**src/rtl/req_arbiter_4_pkg.sv**
```systemverilog
// -----------------------------------------------------------------------------
// req_arbiter_4_pkg
// Shared definitions for the four-requester arbiter: requester count, FSM
// state encoding and the one-hot <-> 2-bit ID conversion helpers.
// -----------------------------------------------------------------------------
package req_arbiter_4_pkg;

    localparam int unsigned NUM_REQ = 4;

    typedef enum logic {
        ST_IDLE  = 1'b0,
        ST_GRANT = 1'b1
    } state_e;

    // 2-bit requester ID to one-hot grant vector.
    function automatic logic [NUM_REQ-1:0] id_to_onehot(input logic [1:0] id);
        logic [NUM_REQ-1:0] oh;
        case (id)
            2'd0:    oh = 4'b0001;
            2'd1:    oh = 4'b0010;
            2'd2:    oh = 4'b0100;
            2'd3:    oh = 4'b1000;
            default: oh = 4'b0000;
        endcase
        return oh;
    endfunction

    // One-hot grant vector to 2-bit requester ID (zero vector maps to 0).
    function automatic logic [1:0] onehot_to_id(input logic [NUM_REQ-1:0] oh);
        return {oh[3] | oh[2], oh[3] | oh[1]};
    endfunction

endpackage

```
**src/rtl/req_arbiter_4_if.sv**
```systemverilog
// -----------------------------------------------------------------------------
// req_arbiter_4_if
// Request/grant bundle between the requesting masters and the arbiter.
//   req[3:0]     request vector, req[3] highest fixed priority
//   rr_mode      1 = round-robin, 0 = fixed priority
//   gnt[3:0]     registered one-hot grant
//   gnt_id[1:0]  encoded owner index (0 when no grant)
//   gnt_valid    any grant active
//   timeout      one-cycle pulse on a forced release
// master: requester side, slave: arbiter side.
// -----------------------------------------------------------------------------
interface req_arbiter_4_if;
    import req_arbiter_4_pkg::*;

    logic [NUM_REQ-1:0] req;
    logic               rr_mode;
    logic [NUM_REQ-1:0] gnt;
    logic [1:0]         gnt_id;
    logic               gnt_valid;
    logic               timeout;

    modport master (
        output req, rr_mode,
        input  gnt, gnt_id, gnt_valid, timeout
    );

    modport slave (
        input  req, rr_mode,
        output gnt, gnt_id, gnt_valid, timeout
    );

endinterface

```
**src/rtl/req_arbiter_4_rr_pick4.sv**
```systemverilog
// -----------------------------------------------------------------------------
// rr_pick4
// Combinational winner selection for four requesters.
//   req[3:0]      request vector
//   last_id[1:0]  previous winner (round-robin pointer)
//   rr_mode       1 = round-robin, 0 = fixed priority
//   win_id[1:0]   selected requester
//   win_valid     at least one request present
// Fixed mode picks the highest set index. Round-robin rotates the request
// vector so that index last_id+1 lands at bit 0, picks the lowest set bit and
// adds the rotation back, which gives the first requester after last_id.
// -----------------------------------------------------------------------------
module rr_pick4
    import req_arbiter_4_pkg::*;
(
    input  logic [NUM_REQ-1:0] req,
    input  logic [1:0]         last_id,
    input  logic               rr_mode,
    output logic [1:0]         win_id,
    output logic               win_valid
);

    // Highest set bit index; zero vector yields 0.
    function automatic logic [1:0] hi_enc(input logic [NUM_REQ-1:0] v);
        logic [1:0] id;
        casez (v)
            4'b1???: id = 2'd3;
            4'b01??: id = 2'd2;
            4'b001?: id = 2'd1;
            default: id = 2'd0;
        endcase
        return id;
    endfunction

    // Lowest set bit index; zero vector yields 3 (masked by win_valid).
    function automatic logic [1:0] lo_enc(input logic [NUM_REQ-1:0] v);
        logic [1:0] id;
        casez (v)
            4'b???1: id = 2'd0;
            4'b??10: id = 2'd1;
            4'b?100: id = 2'd2;
            default: id = 2'd3;
        endcase
        return id;
    endfunction

    logic [2:0]         shift_s;
    logic [7:0]         dbl_s;
    logic [NUM_REQ-1:0] rot_s;
    logic [1:0]         rr_id_s;

    // Rotated round-robin search and fixed-priority encode, then mode select.
    always_comb begin
        shift_s   = {1'b0, last_id} + 3'd1;
        dbl_s     = {req, req} >> shift_s;
        rot_s     = dbl_s[3:0];
        rr_id_s   = lo_enc(rot_s) + shift_s[1:0];
        win_id    = rr_mode ? rr_id_s : hi_enc(req);
        win_valid = |req;
    end

endmodule

```
**src/rtl/req_arbiter_4.sv**
```systemverilog
// -----------------------------------------------------------------------------
// req_arbiter_4
// Four-requester arbiter for one shared downstream resource.
//   clk    single clock, rising edge
//   rst_n  asynchronous active-low reset
//   bus    req_arbiter_4_if.slave (req, rr_mode in; gnt, gnt_id, gnt_valid,
//          timeout out)
// A grant is registered one cycle after requests are seen in IDLE and held
// until the owner drops its request or the hold watchdog (MAX_HOLD cycles,
// 0 = disabled) forces a release. Every release returns to IDLE, so there is
// always at least one cycle with no grant between two grants. Non-owner
// requests are ignored while a grant is active. CNT_W must satisfy
// 2^CNT_W > MAX_HOLD.
// -----------------------------------------------------------------------------
module req_arbiter_4
    import req_arbiter_4_pkg::*;
#(
    parameter int unsigned MAX_HOLD = 16,
    parameter int unsigned CNT_W    = 8
) (
    input  logic          clk,
    input  logic          rst_n,
    req_arbiter_4_if.slave bus
);

    localparam logic [CNT_W-1:0] MAX_HOLD_C = CNT_W'(MAX_HOLD);
    localparam logic [CNT_W-1:0] CNT_ONE    = CNT_W'(1);
    localparam logic [CNT_W-1:0] CNT_SAT    = {CNT_W{1'b1}};
    localparam logic             TO_EN      = (MAX_HOLD != 0) ? 1'b1 : 1'b0;

    state_e             state_r, state_nxt_s;
    logic [NUM_REQ-1:0] gnt_r, gnt_nxt_s;
    logic [1:0]         gnt_id_r, gnt_id_nxt_s;
    logic               gnt_valid_r, gnt_valid_nxt_s;
    logic               timeout_r, timeout_nxt_s;
    logic [CNT_W-1:0]   hold_cnt_r, hold_cnt_nxt_s;
    logic [1:0]         last_id_r, last_id_nxt_s;
    logic [1:0]         win_id_s;
    logic               win_valid_s;
    logic               owner_req_s;

    rr_pick4 u_pick (
        .req       (bus.req),
        .last_id   (last_id_r),
        .rr_mode   (bus.rr_mode),
        .win_id    (win_id_s),
        .win_valid (win_valid_s)
    );

    // Next-state and next-output logic for the IDLE/GRANT controller.
    always_comb begin
        state_nxt_s     = state_r;
        gnt_nxt_s       = gnt_r;
        gnt_id_nxt_s    = gnt_id_r;
        gnt_valid_nxt_s = gnt_valid_r;
        timeout_nxt_s   = 1'b0;
        hold_cnt_nxt_s  = hold_cnt_r;
        last_id_nxt_s   = last_id_r;
        owner_req_s     = bus.req[gnt_id_r];

        case (state_r)
            ST_IDLE: begin
                if (win_valid_s) begin
                    // rr_mode only matters here, so a change during GRANT
                    // naturally waits for the next arbitration.
                    gnt_nxt_s       = id_to_onehot(win_id_s);
                    gnt_id_nxt_s    = win_id_s;
                    gnt_valid_nxt_s = 1'b1;
                    hold_cnt_nxt_s  = CNT_ONE;
                    last_id_nxt_s   = win_id_s;
                    state_nxt_s     = ST_GRANT;
                end else begin
                    gnt_nxt_s       = 4'b0000;
                    gnt_id_nxt_s    = 2'd0;
                    gnt_valid_nxt_s = 1'b0;
                    hold_cnt_nxt_s  = {CNT_W{1'b0}};
                end
            end
            ST_GRANT: begin
                if (!owner_req_s) begin
                    // Voluntary release takes precedence over the watchdog.
                    gnt_nxt_s       = 4'b0000;
                    gnt_id_nxt_s    = 2'd0;
                    gnt_valid_nxt_s = 1'b0;
                    hold_cnt_nxt_s  = {CNT_W{1'b0}};
                    state_nxt_s     = ST_IDLE;
                end else if (TO_EN && (hold_cnt_r == MAX_HOLD_C)) begin
                    gnt_nxt_s       = 4'b0000;
                    gnt_id_nxt_s    = 2'd0;
                    gnt_valid_nxt_s = 1'b0;
                    hold_cnt_nxt_s  = {CNT_W{1'b0}};
                    timeout_nxt_s   = 1'b1;
                    state_nxt_s     = ST_IDLE;
                end else begin
                    // Saturate so a disabled watchdog never wraps the count.
                    hold_cnt_nxt_s = (hold_cnt_r == CNT_SAT) ? hold_cnt_r
                                                             : hold_cnt_r + CNT_ONE;
                end
            end
            default: begin
                gnt_nxt_s       = 4'b0000;
                gnt_id_nxt_s    = 2'd0;
                gnt_valid_nxt_s = 1'b0;
                hold_cnt_nxt_s  = {CNT_W{1'b0}};
                state_nxt_s     = ST_IDLE;
            end
        endcase
    end

    // State, counter, round-robin pointer and output registers.
    always_ff @(posedge clk or negedge rst_n) begin
        if (!rst_n) begin
            state_r     <= ST_IDLE;
            gnt_r       <= 4'b0000;
            gnt_id_r    <= 2'd0;
            gnt_valid_r <= 1'b0;
            timeout_r   <= 1'b0;
            hold_cnt_r  <= {CNT_W{1'b0}};
            last_id_r   <= 2'd2;
        end else begin
            state_r     <= state_nxt_s;
            gnt_r       <= gnt_nxt_s;
            gnt_id_r    <= gnt_id_nxt_s;
            gnt_valid_r <= gnt_valid_nxt_s;
            timeout_r   <= timeout_nxt_s;
            hold_cnt_r  <= hold_cnt_nxt_s;
            last_id_r   <= last_id_nxt_s;
        end
    end

    assign bus.gnt       = gnt_r;
    assign bus.gnt_id    = gnt_id_r;
    assign bus.gnt_valid = gnt_valid_r;
    assign bus.timeout   = timeout_r;

endmodule

```
**src/flat_wrapper.sv**
```systemverilog
// flat-port wrapper written by rule: the top's interface ports become plain ports
module req_arbiter_4_flat import req_arbiter_4_pkg::*;
#(
    parameter int unsigned MAX_HOLD = 16,
    parameter int unsigned CNT_W    = 8
)
  (clk, rst_n, bus_req, bus_rr_mode, bus_gnt, bus_gnt_id, bus_gnt_valid, bus_timeout);
  req_arbiter_4_if bus_i ();
  input  logic clk;
  input  logic rst_n;
  input wire logic [$bits(bus_i.req)-1:0] bus_req;
  input wire logic [$bits(bus_i.rr_mode)-1:0] bus_rr_mode;
  output wire logic [$bits(bus_i.gnt)-1:0] bus_gnt;
  output wire logic [$bits(bus_i.gnt_id)-1:0] bus_gnt_id;
  output wire logic [$bits(bus_i.gnt_valid)-1:0] bus_gnt_valid;
  output wire logic [$bits(bus_i.timeout)-1:0] bus_timeout;
  assign bus_i.req = bus_req;
  assign bus_i.rr_mode = bus_rr_mode;
  assign bus_gnt = bus_i.gnt;
  assign bus_gnt_id = bus_i.gnt_id;
  assign bus_gnt_valid = bus_i.gnt_valid;
  assign bus_timeout = bus_i.timeout;
  req_arbiter_4 #(.MAX_HOLD(MAX_HOLD), .CNT_W(CNT_W)) u_core (.clk(clk), .rst_n(rst_n), .bus(bus_i));
endmodule
```
**config.mk**
```make
export PLATFORM = ihp-sg13g2
export DESIGN_NAME = req_arbiter_4_flat
export DESIGN_NICKNAME = d
export VERILOG_FILES = /design/src/rtl/req_arbiter_4_pkg.sv /design/src/rtl/req_arbiter_4_if.sv /design/src/rtl/req_arbiter_4_rr_pick4.sv /design/src/rtl/req_arbiter_4.sv /design/src/flat_wrapper.sv
export SDC_FILE = /design/constraint.sdc
export NUM_CORES = 1
export LEC_CHECK = 0
export ABC_AREA = 1
export CAP_MARGIN = 30
export CORE_AREA = 18 18 81 84
export CTS_CLUSTER_SIZE = 8
export DETAILED_ROUTE_END_ITERATION = 12
export DIE_AREA = 0 0 99 102
export DONT_BUFFER_PORTS = 1
export PLACE_DENSITY = 0.7
export SYNTH_ARGS = -nofsm -noshare
export SYNTH_HDL_FRONTEND = slang
export SYNTH_HIERARCHICAL = 1
export SYNTH_SLANG_ARGS = --single-unit
```
**constraint.sdc**
```tcl
create_clock -name clk -period 1.6 [get_ports clk]
set_input_delay 0.48 -clock clk [delete_from_list [all_inputs] [get_ports clk]]
set_output_delay 0.48 -clock clk [all_outputs]
set_load 0.01 [all_outputs]
```
==> results of run 1 <==
cells by family (layout without fill, tap and decap cells):
kind of cell	Yosys count	after routing	synth area share, %
AOI/OAI and AO/OA	18	18	8.720
xor gates and xnor gates	3	3	2.204
buffers and inverters	26	33	9.550
DFF	19	19	47.11
and+or+nand+nor	76	76	32.42
power breakdown:
part / total (mW) / switching [mW] / internal, mW
clock network: 0.159 / 0.0951 / 0.0639
registers: 0.930 / 0.0829 / 0.847
logic: 0.487 / 0.307 / 0.180
total: 1.58 / 0.485 / 1.09
worst register-to-register path, stage by stage, from the launching register on:
cell,delay (ps)
dfrbpq_1,220
buf_2,160
inv_4,50
nor2_2,40
nand2b_1,90
nand2_2,60
nand2_2,50
nand3_1,100
nand2_1,50
nand3_1,80
nand2_1,60
inv_1,60
nor2_1,90
inv_1,70
o21ai_1,100
cells in the final DEF (no fill, tap or decap), drive strengths merged:
cell    count
nand2      43
inv        26
dfrbpq     19
nor2       15
o21ai      10
nand3       8
buf         7
a21oi       6
nand2b      5
nor2b       4
xnor2       2
a22oi       2
nand4       1
xor2        1
registers in the layout, summed over array words and instances, names as in the netlist:
register	cells
u_core/bus.gnt_id	2
u_core/hold_cnt_r	8
u_core/last_id_r	2
u_core/state_r	1
u_core/bus.gnt_valid	1
u_core/bus.timeout	1
u_core/bus.gnt	4
through the flow:
step,instances,util [%],hold slack (ps),setup WS (ps)
final,149,49.82,324.6,216.6
after global routing,149,49.82,354.8,63.42
after CTS,149,49.82,324.2,228.0
after detailed placement,143,48.55,309.7,132.8
after global placement,143,48.55,307.4,131.3
after floorplan,142,-,289.7,263.7
layout make-up:
cell class                      count  area (um^2)  share of cell area [%]
Inverter                           25        143.3                   7.175
Clock inverter                      1        5.443                  0.2725
Sequential cell                    19        930.8                   46.59
Timing Repair Buffer                2        16.33                  0.8174
Multi-Input combinational cell     97        856.4                   42.87
Clock buffer                        5        45.36                   2.271
worst min path at each step:
stage / start / to / slack [ps] / cells after the start
finish: u_core/hold_cnt_r[7] / u_core/hold_cnt_r[6] / 320 / 2
global route: u_core/bus.gnt_valid / u_core/bus.gnt_valid / 350 / 2
CTS: u_core/hold_cnt_r[7] / u_core/hold_cnt_r[6] / 320 / 2
detailed placement: u_core/hold_cnt_r[7] / u_core/hold_cnt_r[6] / 310 / 2
global placement: u_core/hold_cnt_r[7] / u_core/hold_cnt_r[6] / 310 / 2
floorplan: u_core/state_r / u_core/hold_cnt_r[7] / 290 / 2
routing by layer:
metal   GRT usage (%)  part of all wire (%)
Metal4              0                   2.3
Metal2          12.18                    54
Metal3          7.209                    44
Metal5              0                     0
==> results.json, run 1 <==
{
  "status": "complete, no violations",
  "postCtsResizedCells": 0,
  "die_h_um": 102,
  "dr.pass1.iters": 4,
  "metal2_length_um": 1635,
  "overflow": 0,
  "taps": 0,
  "p_leak_nw": 132.8,
  "power_mw": 1.576,
  "grt_pass1_wl_um": 5256,
  "cp_num_cells": 14,
  "n_fill_cell": 242,
  "drive_gt1_share_pct": 15.44,
  "power_density_nw_per_um2": 789.0,
  "rsz0062_at_grt": "no",
  "crit_start": "u_core/last_id_r[0]",
  "critical_path_required_ps": 1650,
  "maxSlewViolCount": 0,
  "relSlewSlack_pct": 90.26,
  "wl_per_cell_um": 20.34,
  "antennaDiodeCount": 0,
  "via_count": 890,
  "startpoint_type": "flop",
  "worst_pin_slew_ps": 244.2,
  "route.metal4.wl_um": 70,
  "grt.total_usage_pct": 4.725,
  "cts_tree": "done",
  "yosys_warnings": 5,
  "grt_max_degree": 20,
  "clkSinkCount": 19,
  "synth.most_common_cell": "nand2_1",
  "finalClockSkew_ps": 4.960,
  "drt-vias-per-instance": 5.973,
  "crit_chain": "buf_2 > inv_4 > nor2_2 > nand2b_1 > nand2_2 > nand2_2 > nand3_1 > nand2_1 > nand3_1 > nand2_1 > inv_1 > nor2_1 > inv_1 > o21ai_1",
  "clock_latency_ps": 190,
  "finalSetupViolCount": 0,
  "postPlaceCellArea_um2": 1947,
  "fmax_mhz": 722.9,
  "synth.distinct_cells": 21,
  "area_delta_synth_final_pct": 1.102,
  "start_util_pct": 49.28,
  "endpoint": "u_core/bus.gnt[2]",
  "tns_ps": 0,
  "gp_congestion": 0.4963,
  "drv_fanout": 0,
  "synth_seq_cells": 19,
  "postSynthAreaPerCell_um2": 13.91,
  "regToRegSetupSlack_ps": 220,
  "drv_cap": 0,
  "h-tree-depth": 2,
  "synthFlopType": "dfrbpq_1",
  "synthCells": 142,
  "worstPathArrival_ps": 1430,
  "fin_nets": 157,
  "ant_nets": 0,
  "finalInstanceArea_um2": 1998,
  "synthesis.nets": 149,
  "worst_path_max_delay_cell": "dfrbpq_1",
  "clk_pin_slew_ps": 60,
  "clock-root-buffer": "buf_2",
  "synth_top_area_share_pct": 47.11,
  "yosysSeqAreaShare_pct": 47.11,
  "syn_area_um2": 1976,
  "clockBufferDepth": 2,
  "fp.dieW_um": 99,
  "r2r.worst_path.cells": 14,
  "hp-class": "flop to flop",
  "wl_metal3_um": 1324,
  "peakVddDrop_mv": 4.826,
  "synth.largest_area_cell": "dfrbpq_1",
  "die_area_um2": 10100,
  "critPathTopFamily": "simple AND/OR/NAND/NOR gates",
  "holdBufCountCts": 0,
  "rr_startpoint": "u_core/last_id_r[0]",
  "max_stage_delay_ps": 220,
  "core_area_um2": 4010,
  "port-buffer-count": 0,
  "synth.area.top_cells": "dfrbpq_1, nand2_1, inv_1",
  "cts_buffers": 5,
  "antenna_found_initial": 0,
  "cts_setup_buffers": 0,
  "dp_hpwl_um": 2416,
  "crit_buf_inv": 4,
  "hold_viol": 0,
  "num_rows": 17,
  "grt_pass1_vias": 886,
  "drt_iter0_drc": 53,
  "fin_crit_ps": 1383,
  "cp_max_fo": 8,
  "cp-end-kind": "flop",
  "crit_type": "flop to flop",
  "ys_top_cells_by_count": "nand2_1, inv_1, dfrbpq_1",
  "wl_um": 3030,
  "regToRegEndpoint": "u_core/bus.gnt[2]",
  "drcViolationCount": 0,
  "post-route-period-util_pct": 86.46,
  "io_pins": 15
}
No activity file was read; power rests on OpenSTA's default activity.
==> run 2: changes to the inputs <==
--- a/config.mk
+++ b/config.mk
@@ -12,8 +12,7 @@
 export DETAILED_ROUTE_END_ITERATION = 12
 export DIE_AREA = 0 0 99 102
 export DONT_BUFFER_PORTS = 1
-export PLACE_DENSITY = 0.7
+export PLACE_DENSITY = 0.68
 export SYNTH_ARGS = -nofsm -noshare
 export SYNTH_HDL_FRONTEND = slang
-export SYNTH_HIERARCHICAL = 1
 export SYNTH_SLANG_ARGS = --single-unit
==> results.json, run 2 <==
{
  "antenna_found_initial": 0,
  "seq_area_um2": 930.8,
  "relSlewSlack_pct": 89.57,
  "top_layer_used": "Metal4",
  "regToRegSetupSlack_ps": 320,
  "clockBufferDepth": 2,
  "rsz0062_at_grt": "no",
  "grt_pass1_wl_um": 4939,
  "hp-class": "flop to flop",
  "synth_seq_cells": 19,
  "cts_tree": "done",
  "ys_top_cells_by_count": "nand2_1, dfrbpq_1, inv_1",
  "drt-vias-per-instance": 5.986,
  "final_common_cell": "nand2_1",
  "power_density_nw_per_um2": 780.2,
  "wl_metal3_um": 1464,
  "area_delta_synth_final_pct": 0.6634,
  "worstPathArrival_ps": 1340,
  "clock_latency_ps": 190,
  "clock-root-buffer": "buf_2",
  "yosys_warnings": 1,
  "drt_iter0_drc": 51,
  "mostFrequentLayoutCells": "nand2_1, dfrbpq_1, inv_1, o21ai_1",
  "fin_nets": 147,
  "start_util_pct": 47.74,
  "finalSetupViolCount": 0,
  "dr.pass1.iters": 4,
  "die_area_um2": 10100,
  "r2r.worst_path.cells": 11,
  "num_rows": 17,
  "wl_per_cell_um": 20.70,
  "p_leak_nw": 133.9,
  "fmax_mhz": 783.7,
  "worst_pin_slew_ps": 261.4,
  "n_fill_cell": 256,
  "rr_startpoint": "u_core.last_id_r[0]",
  "fin_crit_ps": 1276,
  "synth_top_area_share_pct": 48.63,
  "maxSlewViolCount": 0,
  "h-tree-depth": 2,
  "synth.area.top_cells": "dfrbpq_1, nand2_1, o21ai_1",
  "finalInstanceArea_um2": 1927,
  "cts_setup_buffers": 0,
  "synth.distinct_cells": 20,
  "critical_path_required_ps": 1670,
  "drv_fanout": 0,
  "regMostFlops": "u_core.hold_cnt_r",
  "port-buffer-count": 0,
  "antennaDiodeCount": 0,
  "crit_type": "flop to flop",
  "metal2_length_um": 1388,
  "ant_nets": 0,
  "grt_max_degree": 20,
  "cp_max_fo": 7,
  "core_area_um2": 4010,
  "route.metal4.wl_um": 23,
  "io_pins": 15,
  "die_h_um": 102,
  "post-route-period-util_pct": 79.75,
  "overflow": 0,
  "grt_pass1_vias": 873,
  "regToRegEndpoint": "u_core.bus.gnt[2]",
  "synthesis.nets": 140,
  "endpoint": "u_core.bus.gnt[2]",
  "postSynthAreaPerCell_um2": 14.39,
  "clkSinkCount": 19,
  "cts_buffers": 5,
  "crit_start": "u_core.last_id_r[0]",
  "cp-end-kind": "flop",
  "multi_input_area_um2": 831.0,
  "postCtsResizedCells": 0,
  "via_count": 832,
  "tns_ps": 0,
  "whs_ps": 310.2,
  "holdBufCountCts": 0,
  "drive_gt1_share_pct": 15.83,
  "largest_reg_flops": 8,
  "taps": 0,
  "fp.dieW_um": 99,
  "peakVddDrop_mv": 3.748,
  "clk_pin_slew_ps": 60,
  "hold_viol": 0,
  "postPlaceCellArea_um2": 1876,
  "drv_cap": 0,
  "dp_hpwl_um": 2222,
  "synth.largest_area_cell": "dfrbpq_1",
  "synth.most_common_cell": "nand2_1",
  "syn_area_um2": 1914,
  "wl_um": 2877,
  "gp_congestion": 0.4731,
  "startpoint_type": "flop",
  "status": "complete, no violations",
  "yosysSeqAreaShare_pct": 48.63,
  "drcViolationCount": 0,
  "grt.total_usage_pct": 4.485,
  "utilization_pct": 48.05,
  "finalClockSkew_ps": 6.201,
  "synthFlopType": "dfrbpq_1",
  "synthCells": 133
}
-- run 2: worst max-delay path, cell delays in order, from the launching register on --
cell and delay, ps:
dfrbpq_1 230, buf_1 170, nand2_1 100, o21ai_1 70
nand2_1 80, nand2_1 50, nand3_1 120, nand2_1 80
nand2_2 90, nor2b_2 70, nand2_1 60, nand2_1 40
-- run 2: metrics by stage --
step | instances | setup WS, ps | power [mW]
after floorplan | 133 | 339.5 | 1.300
after CTS | 139 | 332.0 | 1.512
after global routing | 139 | 146.5 | 1.608
after global placement | 133 | 183.5 | 1.341
after detailed placement | 133 | 170.1 | 1.348
final | 139 | 324.0 | 1.503
-- run 2: layer usage --
layer   vias up  GRT usage (%)
Metal4        0              0
Metal3        6          8.101
Metal1      452              -
Metal5        -              0
Metal2      374          9.967
-- run 2: final cells by class --
type                       count  share of cell area (%)
clock inverter                 1                  0.2825
multi-input combinational     95                   43.13
timing repair buffer           1                  0.3766
clock buffer                   5                   2.354
inverter                      18                   5.556
sequential                    19                   48.31
-- run 2: power by group --
group	internal, mW	switching (mW)
Clock	0.0640	0.0999
Sequential	0.823	0.0786
Combinational	0.162	0.276
-- run 2: kinds of logic (layout without fill, tap and decap cells) --
kind of cell / Yosys count / count (layout) / share of synthesized area (%)
AOI/OAI and AO/OA: 23 / 23 / 11.28
buffers and inverters: 19 / 25 / 7.962
DFF: 19 / 19 / 48.63
and+or+nand+nor: 72 / 72 / 32.13
-- run 2: worst min-delay path by stage --
stage / cells past startpoint / to / startpoint / slack (ps)
after floorplan: 2 / u_core.hold_cnt_r[1] / u_core.state_r / 280
after CTS: 2 / u_core.hold_cnt_r[7] / u_core.state_r / 310
after global placement: 2 / u_core.hold_cnt_r[7] / u_core.state_r / 300
after detailed placement: 2 / u_core.bus.timeout / u_core.state_r / 290
after global routing: 2 / u_core.bus.timeout / u_core.state_r / 320
final: 2 / u_core.hold_cnt_r[7] / u_core.state_r / 310
==> run 3: changes to the inputs <==
--- a/config.mk
+++ b/config.mk
@@ -12,7 +12,7 @@
 export DETAILED_ROUTE_END_ITERATION = 12
 export DIE_AREA = 0 0 99 102
 export DONT_BUFFER_PORTS = 1
-export PLACE_DENSITY = 0.68
+export PLACE_DENSITY = 0.71
 export SYNTH_ARGS = -nofsm -noshare
 export SYNTH_HDL_FRONTEND = slang
 export SYNTH_SLANG_ARGS = --single-unit
==> constraint.sdc (replaced) <==
create_clock -name clk -period 1.15 [get_ports clk]
set_input_delay 0.345 -clock clk [delete_from_list [all_inputs] [get_ports clk]]
set_output_delay 0.345 -clock clk [all_outputs]
set_load 0.01 [all_outputs]
==> results.json, run 3 (synthesized netlist as in run 2, its figures left out) <==
{
  "status": "finished with violations",
  "violations": "negative setup slack",
  "post-route-period-util_pct": 105.7,
  "cp-end-kind": "flop",
  "final_common_cell": "nand2_1",
  "start_util_pct": 47.74,
  "num_rows": 17,
  "antenna_found_initial": 0,
  "mostFrequentLayoutCells": "nand2_1, dfrbpq_1, inv_1, nand2_2, o21ai_1",
  "drv_cap": 0,
  "regMostFlops": "u_core.hold_cnt_r",
  "wl_per_cell_um": 21.25,
  "rsz0062_at_grt": "yes",
  "die_h_um": 102,
  "drcViolationCount": 0,
  "clkSinkCount": 19,
  "critical_path_required_ps": 1210,
  "dr.pass1.iters": 4,
  "regToRegEndpoint": "u_core.last_id_r[1]",
  "crit_type": "flop to flop",
  "regToRegSetupSlack_ps": -70,
  "fmax_mhz": 823.0,
  "fp.dieW_um": 99,
  "r2r.worst_path.cells": 11,
  "rr_startpoint": "u_core.last_id_r[0]",
  "crit_chain": "buf_8 > o21ai_1 > nand2_1 > nand2_2 > nand3_1 > nand2_2 > nand2_2 > nand2_2 > nor2b_2 > buf_1 > a21oi_1",
  "h-tree-depth": 2,
  "startpoint_type": "flop",
  "cts_buffers": 5,
  "power_density_nw_per_um2": 1090,
  "wl_metal3_um": 1436,
  "taps": 0,
  "drt_iter0_drc": 44,
  "route.metal4.wl_um": 54,
  "area_delta_synth_final_pct": 7.867,
  "power_mw": 2.251,
  "clock_latency_ps": 190,
  "p_leak_nw": 127.7,
  "port-buffer-count": 0,
  "gp_congestion": 0.4913,
  "grt.total_usage_pct": 4.610,
  "hold_viol": 0,
  "ant_nets": 0,
  "finalClockSkew_ps": 8.276,
  "core_area_um2": 4010,
  "overflow": 0,
  "hp-class": "input pin to async pin",
  "fin_crit_ps": 1215,
  "dp_hpwl_um": 2427,
  "drt-vias-per-instance": 5.747,
  "tns_ps": -278.3,
  "worst_pin_slew_ps": 303.4,
  "grt_pass1_vias": 897,
  "largest_reg_flops": 8,
  "cts_tree": "done",
  "die_area_um2": 10100,
  "clock-root-buffer": "buf_2",
  "setup_slack_ps": -65.06,
  "grt_pass1_wl_um": 5104,
  "worst_path_max_delay_cell": "dfrbpq_2",
  "worstPathArrival_ps": 1280,
  "io_pins": 15,
  "finalSetupViolCount": 8,
  "clk_pin_slew_ps": 60,
  "drive_gt1_share_pct": 24.00,
  "grt_max_degree": 20,
  "antennaDiodeCount": 0,
  "wl_um": 3187,
  "drv_fanout": 0,
  "relSlewSlack_pct": 87.90,
  "fin_nets": 158,
  "peakVddDrop_mv": 4.441,
  "via_count": 862,
  "maxSlewViolCount": 0,
  "cp_max_fo": 8,
  "crit_top_cell": "nand2_2",
  "metal2_length_um": 1697,
  "max_stage_delay_ps": 200,
  "clockBufferDepth": 2
}
==> run 3: changes by cell type in the layout (fill, tap and decap cells not counted), sizes merged <==
cell and delta:
buf +11
==> run 3: layout make-up <==
type	instances	area [um^2]
timing repair buffer	12	105.2
clock buffer	5	45.36
multi-input combinational	95	867.3
sequential	19	934.4
inverter	18	107.1
fill	249	1945
clock inverter	1	5.443
==> run 3: worst max path at each step <==
stage                                      end  cells after the start  slack, ps           startpoint
after floorplan           u_core.hold_cnt_r[4]                     10         20           bus_req[1]
after global placement     u_core.last_id_r[0]                     10        -50           bus_req[1]
after detailed placement     u_core.bus.gnt[2]                     11        -80           bus_req[1]
after CTS                    u_core.bus.gnt[3]                     13          2  u_core.last_id_r[0]
after global routing         u_core.bus.gnt[3]                     10       -160  u_core.last_id_r[0]
final                      u_core.last_id_r[1]                     11        -70  u_core.last_id_r[0]
==> run 3: per-stage QoR <==
stage	cell area [um^2]	hold slack [ps]	cells	util (%)	setup WS [ps]
after floorplan	1914	275.3	133	-	24.55
after global placement	1952	313.5	141	48.69	-53.85
after detailed placement	1952	320.7	141	48.69	-80.26
after CTS	2005	249.2	147	50.00	1.867
after global routing	2065	225.6	150	51.49	-163.0
final	2065	247.7	150	51.49	-65.06
==> run 3: per-layer routing <==
metal / track usage [%] / vias up / share of wire (%)
Metal1: - / 472 / -
Metal2: 10.72 / 374 / 53
Metal3: 7.952 / 16 / 45
Metal4: 0 / 0 / 1.7
Metal5: 0 / - / 0
==> run 3: critical path, delay by kind of cell, from the launching register on <==
family | cells | cell delay [ps]
DFF | 1 | 200
and+or+nand+nor | 7 | 530
AOI/OAI and AO/OA | 2 | 210
buffers and inverters | 2 | 160
==> run 3: what timing repair did <==
item	CTS	global route
cloned	0	0
pin swaps	0	9
setup buffers	0	3
hold buffers	0	0
gates resized for setup	1	11
endpoints found under the setup margin	2	12
==> run 3: report_power, final <==
group | internal, mW | switching, mW
logic | 0.319 | 0.449
clock network | 0.0889 | 0.134
registers | 1.15 | 0.107
